==> src/rtl/pipe_ctrl_pkg.sv <==
// Shared definitions for the pipeline stall/flush sequencer: state encoding,
// default register-index width and the hard-wired zero register.
package pipe_ctrl_pkg;

    localparam int REG_ADDR_W_DEF = 5;
    localparam int ZERO_REG       = 0;

    typedef enum logic [1:0] {
        ST_RUN   = 2'd0,
        ST_DMISS = 2'd1,
        ST_IMISS = 2'd2
    } ctrl_state_e;

endpackage

==> src/rtl/load_use_detect.sv <==
// Combinational load-use comparator: an ID-stage source matches the
// destination of a load sitting in EX. Writes to the zero register never count.
module load_use_detect
    import pipe_ctrl_pkg::*;
#(
    parameter int REG_ADDR_W = REG_ADDR_W_DEF
) (
    input  logic [REG_ADDR_W-1:0] id_rs1,
    input  logic [REG_ADDR_W-1:0] id_rs2,
    input  logic                  id_use_rs1,
    input  logic                  id_use_rs2,
    input  logic [REG_ADDR_W-1:0] ex_rd,
    input  logic                  ex_is_load,
    output logic                  lu
);

    logic rd_nonzero;
    logic rs1_hit;
    logic rs2_hit;

    assign rd_nonzero = (ex_rd != REG_ADDR_W'(ZERO_REG));
    assign rs1_hit    = id_use_rs1 && (id_rs1 == ex_rd);
    assign rs2_hit    = id_use_rs2 && (id_rs2 == ex_rd);
    assign lu         = ex_is_load && rd_nonzero && (rs1_hit || rs2_hit);

endmodule

==> src/rtl/pipe_hazard_ctrl.sv <==
// Stall/flush sequencer for the 5-stage pipeline (RUN / DMISS / IMISS).
// Define PIPE_HAZARD_PERF_EN to add saturating stall/D-miss/flush counters.
module pipe_hazard_ctrl
    import pipe_ctrl_pkg::*;
#(
    parameter int REG_ADDR_W = REG_ADDR_W_DEF
`ifdef PIPE_HAZARD_PERF_EN
    ,
    parameter int CNT_W = 32
`endif
) (
    input  logic                  clk,
    input  logic                  reset,
    input  logic [REG_ADDR_W-1:0] id_rs1,
    input  logic [REG_ADDR_W-1:0] id_rs2,
    input  logic                  id_use_rs1,
    input  logic                  id_use_rs2,
    input  logic [REG_ADDR_W-1:0] ex_rd,
    input  logic                  ex_is_load,
    input  logic                  ex_branch_taken,
    input  logic                  icache_req,
    input  logic                  icache_ready,
    input  logic                  dcache_req,
    input  logic                  dcache_ready,
    output logic                  stall_pc,
    output logic                  pc_redirect,
    output logic                  stall_if_id,
    output logic                  stall_id_ex,
    output logic                  stall_ex_mem,
    output logic                  stall_mem_wb,
    output logic                  flush_if_id,
    output logic                  flush_id_ex,
    output logic [1:0]            ctrl_state
`ifdef PIPE_HAZARD_PERF_EN
    ,
    input  logic                  perf_clr,
    output logic [CNT_W-1:0]      perf_stall_cyc,
    output logic [CNT_W-1:0]      perf_dmiss_cyc,
    output logic [CNT_W-1:0]      perf_flush_cnt
`endif
);

    ctrl_state_e state_q, state_d;
    logic        kill_pending_q, kill_pending_d;
    logic        lu;
    logic        dmiss;
    logic        imiss;
    logic        freeze;

    load_use_detect #(.REG_ADDR_W(REG_ADDR_W)) u_lu (
        .id_rs1     (id_rs1),
        .id_rs2     (id_rs2),
        .id_use_rs1 (id_use_rs1),
        .id_use_rs2 (id_use_rs2),
        .ex_rd      (ex_rd),
        .ex_is_load (ex_is_load),
        .lu         (lu)
    );

    assign dmiss  = dcache_req && !dcache_ready;
    assign imiss  = icache_req && !icache_ready;
    // Once frozen, only dcache_ready releases us, whatever dcache_req does.
    assign freeze = (state_q == ST_DMISS) ? !dcache_ready : dmiss;

    always_comb begin
        state_d        = state_q;
        kill_pending_d = kill_pending_q;
        stall_pc       = 1'b0;
        pc_redirect    = 1'b0;
        stall_if_id    = 1'b0;
        stall_id_ex    = 1'b0;
        stall_ex_mem   = 1'b0;
        stall_mem_wb   = 1'b0;
        flush_if_id    = 1'b0;
        flush_id_ex    = 1'b0;

        if (freeze) begin
            stall_pc     = 1'b1;
            stall_if_id  = 1'b1;
            stall_id_ex  = 1'b1;
            stall_ex_mem = 1'b1;
            stall_mem_wb = 1'b1;
            state_d      = ST_DMISS;
        end else if (state_q == ST_IMISS) begin
            stall_pc    = 1'b1;
            flush_if_id = 1'b1;
            if (ex_branch_taken) begin
                pc_redirect    = 1'b1;
                flush_id_ex    = 1'b1;
                stall_pc       = 1'b0;
                kill_pending_d = 1'b1;
            end
            if (icache_ready) begin
                state_d        = ST_RUN;
                kill_pending_d = 1'b0;
                // A fetch that returns after a redirect is wrong-path and is dropped.
                if (!kill_pending_q && !ex_branch_taken) begin
                    flush_if_id = 1'b0;
                    stall_pc    = 1'b0;
                end
            end
        end else begin
            state_d = ST_RUN;
            if (ex_branch_taken) begin
                pc_redirect = 1'b1;
                flush_if_id = 1'b1;
                flush_id_ex = 1'b1;
            end else if (lu) begin
                stall_pc    = 1'b1;
                stall_if_id = 1'b1;
                flush_id_ex = 1'b1;
            end else if (imiss) begin
                stall_pc    = 1'b1;
                flush_if_id = 1'b1;
                if (state_q == ST_RUN) begin
                    state_d = ST_IMISS;
                end
            end
        end

        if (!reset) begin
            stall_pc     = 1'b0;
            pc_redirect  = 1'b0;
            stall_if_id  = 1'b0;
            stall_id_ex  = 1'b0;
            stall_ex_mem = 1'b0;
            stall_mem_wb = 1'b0;
            flush_if_id  = 1'b0;
            flush_id_ex  = 1'b0;
        end
    end

    always_ff @(posedge clk or negedge reset) begin
        if (!reset) begin
            state_q        <= ST_RUN;
            kill_pending_q <= 1'b0;
        end else begin
            state_q        <= state_d;
            kill_pending_q <= kill_pending_d;
        end
    end

    assign ctrl_state = state_q;

`ifdef PIPE_HAZARD_PERF_EN
    logic [2:0]       perf_inc;
    logic [CNT_W-1:0] perf_cnt_q [3];

    assign perf_inc[0] = stall_pc;
    assign perf_inc[1] = (state_q == ST_DMISS);
    assign perf_inc[2] = flush_id_ex;

    genvar gi;
    generate
        for (gi = 0; gi < 3; gi++) begin : g_perf
            always_ff @(posedge clk or negedge reset) begin
                if (!reset) begin
                    perf_cnt_q[gi] <= '0;
                end else if (perf_clr) begin
                    perf_cnt_q[gi] <= '0;
                end else if (perf_inc[gi] && (perf_cnt_q[gi] != {CNT_W{1'b1}})) begin
                    perf_cnt_q[gi] <= perf_cnt_q[gi] + 1'b1;
                end
            end
        end
    endgenerate

    assign perf_stall_cyc = perf_cnt_q[0];
    assign perf_dmiss_cyc = perf_cnt_q[1];
    assign perf_flush_cnt = perf_cnt_q[2];
`endif

endmodule

==> config.mk <==
export PLATFORM = ihp-sg13g2
export DESIGN_NAME = pipe_hazard_ctrl
export DESIGN_NICKNAME = d
export VERILOG_FILES = /design/src/rtl/pipe_ctrl_pkg.sv /design/src/rtl/load_use_detect.sv /design/src/rtl/pipe_hazard_ctrl.sv
export SDC_FILE = /design/constraint.sdc
export NUM_CORES = 1
export LEC_CHECK = 0
export BUFFER_PORTS_ARGS = -buffer_cell sg13g2_buf_2
export CAP_MARGIN = 10
export CORE_AREA = 20 20 83 86
export DETAILED_ROUTE_END_ITERATION = 10
export DIE_AREA = 0 0 103 106
export PLACE_DENSITY_LB_ADDON = 0.08
export RECOVER_POWER = 100
export SLEW_MARGIN = 0
export SYNTH_ARGS = -nofsm -noshare
export SYNTH_HDL_FRONTEND = slang
export SYNTH_HIERARCHICAL = 1
export SYNTH_SLANG_ARGS = --single-unit
==> constraint.sdc <==
create_clock -name clk -period 2.7 [get_ports clk]
set_input_delay 0.54 -clock clk [delete_from_list [all_inputs] [get_ports clk]]
set_output_delay 0.54 -clock clk [all_outputs]
set_load 0.005 [all_outputs]
==> results of run 1 <==
==> critical path: stages <==
cell and delay (ns):
buf_1 0.08, xor2_1 0.12, nor4_1 0.16, nand3_1 0.11
a21oi_1 0.21, nand3b_1 0.13, nand3_1 0.09, o21ai_1 0.11
buf_2 0.10
==> routing by layer <==
layer	share of wire	GRT usage	vias up	wire length, um
Metal1	-	-	251	-
Metal2	0.55	0.0690	186	1160
Metal3	0.44	0.0471	2	930
Metal4	0.0076	0	0	16
Metal5	0	0	-	0
==> worst paths after layout <==
| check | startpoint | end | slack, ns | cells after the start |
|---|---|---|---|---|
| max in group asynchronous | reset | ctrl_state[1] | 1.99 | 1 |
| setup / recovery | ex_rd[1] | stall_pc | 0.52 | 9 |
| min in group asynchronous | reset | ctrl_state[0] | 0.69 | 1 |
| hold reg to reg | ctrl_state[0] | ctrl_state[1] | 0.29 | 1 |
| hold / removal | ctrl_state[0] | ctrl_state[1] | 0.29 | 1 |
| setup reg to reg | ctrl_state[0] | kill_pending_q | 1.95 | 4 |
==> synthesized netlist by cell type <==
| library cell | instances | area, um^2 |
|---|---|---|
| nand3_1 | 4 | 36.3 |
| dfrbpq_1 | 3 | 147 |
| a21oi_1 | 5 | 45.4 |
| xor2_1 | 8 | 116 |
| nor4_1 | 1 | 10.9 |
| nor3_1 | 1 | 9.07 |
| nor2_2 | 1 | 10.9 |
| and2_1 | 1 | 9.07 |
| inv_1 | 6 | 32.7 |
| nor2_1 | 3 | 21.8 |
| xnor2_1 | 2 | 29.0 |
| a21oi_2 | 1 | 14.5 |
| o21ai_1 | 4 | 36.3 |
| nand2_1 | 2 | 14.5 |
| nor4_2 | 2 | 43.5 |
| or4_1 | 1 | 14.5 |
| nand3b_1 | 1 | 12.7 |
| nand2b_2 | 1 | 14.5 |
| nand2b_1 | 3 | 27.2 |
| buf_1 | 2 | 14.5 |
| a22oi_1 | 1 | 10.8 |
==> logic make-up (layout without fill, tap and decap cells) <==
group                     after synthesis  after routing  synth area share
buffers and inverters                   8             44            0.0703
AOI/OAI and AO/OA                      11             11             0.159
and+or+nand+nor                        21             21             0.335
DFF                                     3              3             0.219
xor gates and xnor gates               10             10             0.216
==> report_power, final <==
| part | switching (mW) | internal (mW) |
|---|---|---|
| combinational | 0.0207 | 0.0225 |
| clock | 0.0140 | 0.0227 |
| sequential | 0.00160 | 0.0679 |
==> area by class of cell <==
class	count	area (um^2)	area share
clock inverters	1	5.44	0.00567
inverters	6	32.7	0.0340
multi-input cells	42	461	0.480
flip-flops and latches	3	147	0.153
clock buffers	3	27.2	0.0284
repair buffers	34	287	0.299
==> metrics by stage <==
step,utilization,area (um^2)
3_5_place_dp,0.256,965
6_report,0.254,960
4_1_cts,0.264,998
5_1_grt,0.254,960
2_1_floorplan,-,671
3_3_place_gp,0.256,965
==> state kept, by name (all words and copies together) (netlist names) <==
| register | cells |
|---|---|
| kill_pending_q | 1 |
| ctrl_state | 2 |
==> flow_metrics.env, run 1 <==
export IMPL_period_minus_slack_ns=2.18
export IMPL_synthesis_area_um2=671
export IMPL_ys_seq_area_frac=0.219
export IMPL_setup_ws_ns=0.519
export IMPL_grt_first_pass_wirelength_um=3150
export IMPL_firstDrtPassIters=3
export IMPL_placement_io_buffers=34
export IMPL_ys_warn_count=4
export IMPL_fmax_mhz=459
export IMPL_cp_end_kind="output port"
export IMPL_arrival_ns=1.64
export IMPL_rsz0062_at_grt="no"
export IMPL_die_h_um=106
export IMPL_setup_violations=0
export IMPL_layoutNonFillerInstCount=89
export IMPL_grt_max_degree=8
export IMPL_fin_crit_sh=0.808
export IMPL_worstMarginPinSlew_ns=0.219
export IMPL_ys_ff_latch=3
export IMPL_required_ns=2.16
export IMPL_drt_iter0_drc=39
export IMPL_cts_root_buf="buf_2"
export IMPL_finalWeightedCongestion=0.534
export IMPL_cts_tree="done"
export IMPL_n_tap_cell=0
export IMPL_overflow=0
export IMPL_slew_headroom=0.913
export IMPL_layout_common_cells="buf_2 (25), buf_1 (12), xor2_1 (8), inv_1 (7), a21oi_1 (6)"
export IMPL_powerDensity_mw_per_mm2=156
export IMPL_fp_row_count=16
export IMPL_fin_skew_ns=0.000576
export IMPL_status="complete, no violations"
export IMPL_p_leak_nw=176
export IMPL_fin_tns_setup_ns=0
export IMPL_drc=0
export IMPL_start_util=0.178
export IMPL_synth_cell_type_count=21
export IMPL_clockBufferDepth=2
export IMPL_antenna_found_initial=0
export IMPL_syn_inst=53
export IMPL_vdd_drop_max_uv=252
export IMPL_cts_buffers_inserted=3
export IMPL_fillers=284
export IMPL_critical_path_peak_fanout=6
export IMPL_syn_area_per_cell_um2=12.7
export IMPL_place_hpwl_um=1870
export IMPL_area_growth_pct=43.0
export IMPL_postCtsSetupRepairBufs=0
export IMPL_diodes=0
export IMPL_cts_resized=0
export IMPL_drt_vias_per_instance=4.93
export IMPL_die_area_mm2=0.0109
export IMPL_drv_fanout=0
export IMPL_ant_nets=0
export IMPL_hold_viol_final=0
export IMPL_num_vias=439
export IMPL_clkSinkCount=3
export IMPL_routed_wl_um=2100
export IMPL_fp_coreArea_mm2=0.00377
export IMPL_crit_type="primary input to output port"
export IMPL_clock_latency_ns=0.13
export IMPL_die_x_um=103
export IMPL_maxSlewViolCount=0
export IMPL_fin_hold_ws_ns=0.292
export IMPL_nets=115
export IMPL_start_kind="primary input"
export IMPL_hold_class="flip-flop to flip-flop"
export IMPL_grt_pass1_vias=495
export IMPL_total_power_uw=150
export IMPL_htreeDepth=1
export IMPL_dpl_worst_slack_ns=0.533
export IMPL_path_clk_slew_ns=0.03
export IMPL_grt_usage=0.0282
export IMPL_drive_gt1_frac=0.315
export IMPL_wl_per_cell_um=23.6
export IMPL_synth_nets=78
export IMPL_cts_hold_buf=0
export IMPL_placed_cells=85
export IMPL_ios=35
export IMPL_final_common_cell="buf_2"
export IMPL_cap_violations=0
Note: power is estimated with default switching activity, not from simulation.
==> run 2: changes to the inputs <==
- clock period: 2.7 -> 2 ns (I/O delays scaled with it)
==> run 2 against run 1 <==
Sequential share of layout area shrank 0.26 points. Register-to-register slack worse by 0.79 ns. Wire length grew 1.0%. Worst hold slack is essentially flat. Sequential power grew 35%. Count of clock-buffer cells in the layout stayed put. Utilization increased by 0.43 points. Critical path type unchanged. Sequential cell count unchanged. Die area is the same. Clock power increased by 37%.
==> flow_metrics.env, run 2 (synthesis results as in run 1) <==
export IMPL_drv_fanout=0
export IMPL_routed_wl_um=2120
export IMPL_maxSlewViolCount=0
export IMPL_hold_class="flip-flop to flip-flop"
export IMPL_firstDrtPassIters=3
export IMPL_metal3_length_um=940
export IMPL_die_h_um=106
export IMPL_ios=35
export IMPL_powerDensity_mw_per_mm2=209
export IMPL_status="complete, no violations"
export IMPL_wl_per_cell_um=23.6
export IMPL_wl_metal4_um=0
export IMPL_grt_pass1_vias=517
export IMPL_vdd_drop_max_uv=647
export IMPL_crit_type="primary input to output port"
export IMPL_grt_max_degree=8
export IMPL_period_minus_slack_ns=1.82
export IMPL_grt_first_pass_wirelength_um=3270
export IMPL_ant_nets=0
export IMPL_overflow=0
export IMPL_critical_path_top_delay_family="simple AND/OR/NAND/NOR gates"
export IMPL_start_kind="primary input"
export IMPL_p_leak_nw=175
export IMPL_hold_viol_final=0
export IMPL_die_x_um=103
export IMPL_worstMarginPinSlew_ns=0.184
export IMPL_clockBufferDepth=2
export IMPL_diodes=0
export IMPL_area_growth_pct=45.4
export IMPL_rsz0062_at_grt="no"
export IMPL_required_ns=1.60
export IMPL_htreeDepth=1
export IMPL_antenna_found_initial=0
export IMPL_path_clk_slew_ns=0.03
export IMPL_place_hpwl_um=1870
export IMPL_grt_usage=0.0288
export IMPL_n_tap_cell=0
export IMPL_crit_buf_inv=3
export IMPL_cts_resized=0
export IMPL_arrival_ns=1.42
export IMPL_total_power_uw=204
export IMPL_cp_end_kind="output port"
export IMPL_fmax_mhz=549
export IMPL_placement_io_buffers=34
export IMPL_setup_violations=0
export IMPL_start_util=0.178
export IMPL_nets=116
export IMPL_fin_crit_sh=0.911
export IMPL_slew_headroom=0.926
export IMPL_finalWeightedCongestion=0.533
export IMPL_cts_hold_buf=0
export IMPL_fin_skew_ns=0.00137
export IMPL_die_area_mm2=0.0109
export IMPL_cts_tree="done"
export IMPL_drt_metal2_wl_um=1180
export IMPL_fp_row_count=16
export IMPL_clkSinkCount=3
export IMPL_multi_input_area_um2=466
export IMPL_seqCellArea_um2=147
export IMPL_cap_violations=0
export IMPL_cts_root_buf="buf_2"
export IMPL_fin_tns_setup_ns=0
export IMPL_layout_common_cells="buf_2 (27), buf_1 (11), xor2_1 (8), inv_1 (7), a21oi_1 (6)"
export IMPL_crit_chain="buf_2 > xor2_1 > nor4_2 > nand3_1 > a21oi_1 > buf_1 > nand3_1 > nand2b_1 > and2_1 > buf_1"
export IMPL_fp_coreArea_mm2=0.00377
export IMPL_largest_reg_flops=2
export IMPL_drt_iter0_drc=17
export IMPL_critical_path_max_stage_delay_ns=0.15
export IMPL_critical_path_peak_fanout=4
export IMPL_num_vias=449
export IMPL_fillers=288
export IMPL_drt_vias_per_instance=4.99
export IMPL_slowest_stage="nor4_2"
export IMPL_clock_latency_ns=0.14
export IMPL_postCtsSetupRepairBufs=0
export IMPL_final_common_cell="buf_2"
export IMPL_drive_gt1_frac=0.333
export IMPL_cts_buffers_inserted=3
export IMPL_drc=0
run 2: cell types whose count changed in the layout (fill, tap and decap cells not counted), sizes merged:
cell / before / now
buf: 37 / 38
run 2: layout make-up:
type | count | area share
multi-input cells | 42 | 0.478
repair buffers | 35 | 0.305
flip-flops and latches | 3 | 0.151
inverters | 6 | 0.0335
clock buffers | 3 | 0.0279
clock inverters | 1 | 0.00558
run 2: path summary, 6_finish.rpt:
check | startpoint | end | slack, ns | cells past startpoint
max | ex_rd[2] | stall_if_id | 0.18 | 10
min | ctrl_state[0] | ctrl_state[1] | 0.29 | 1
max reg2reg | ctrl_state[0] | kill_pending_q | 1.16 | 4
min reg2reg | ctrl_state[0] | ctrl_state[1] | 0.29 | 1
max in group asynchronous | reset | ctrl_state[1] | 1.42 | 1
min in group asynchronous | reset | ctrl_state[0] | 0.56 | 1
run 2: power breakdown:
| group | switching (mW) | total, mW | internal, mW |
|---|---|---|---|
| clock network | 0.0198 | 0.0507 | 0.0307 |
| registers | 0.00218 | 0.0939 | 0.0917 |
| logic | 0.0286 | 0.0592 | 0.0306 |
| total | 0.0506 | 0.204 | 0.153 |
run 2: worst register-to-register path: stages, from the launching register on:
cell,delay [ns]
dfrbpq_1,0.19
nand2b_1,0.20
a21oi_1,0.16
nand2_1,0.08
a22oi_1,0.08
run 2: per-stage QoR:
step / std cells / hold slack [ns] / area [um^2] / util / setup slack [ns]
final: 90 / 0.293 / 976 / 0.259 / 0.177
after global placement: 86 / 0.288 / 973 / 0.258 / 0.176
after CTS: 90 / 0.292 / 1010 / 0.266 / 0.165
after floorplan: 53 / 0.268 / 671 / - / 0.407
after detailed placement: 86 / 0.283 / 973 / 0.258 / 0.165
after global routing: 90 / 0.302 / 976 / 0.259 / 0.0176
run 2: per-layer routing:
metal   part of all wire  GRT usage
Metal2              0.56     0.0713
Metal3              0.44     0.0474
Metal4                 0          0
Metal5                 0          0
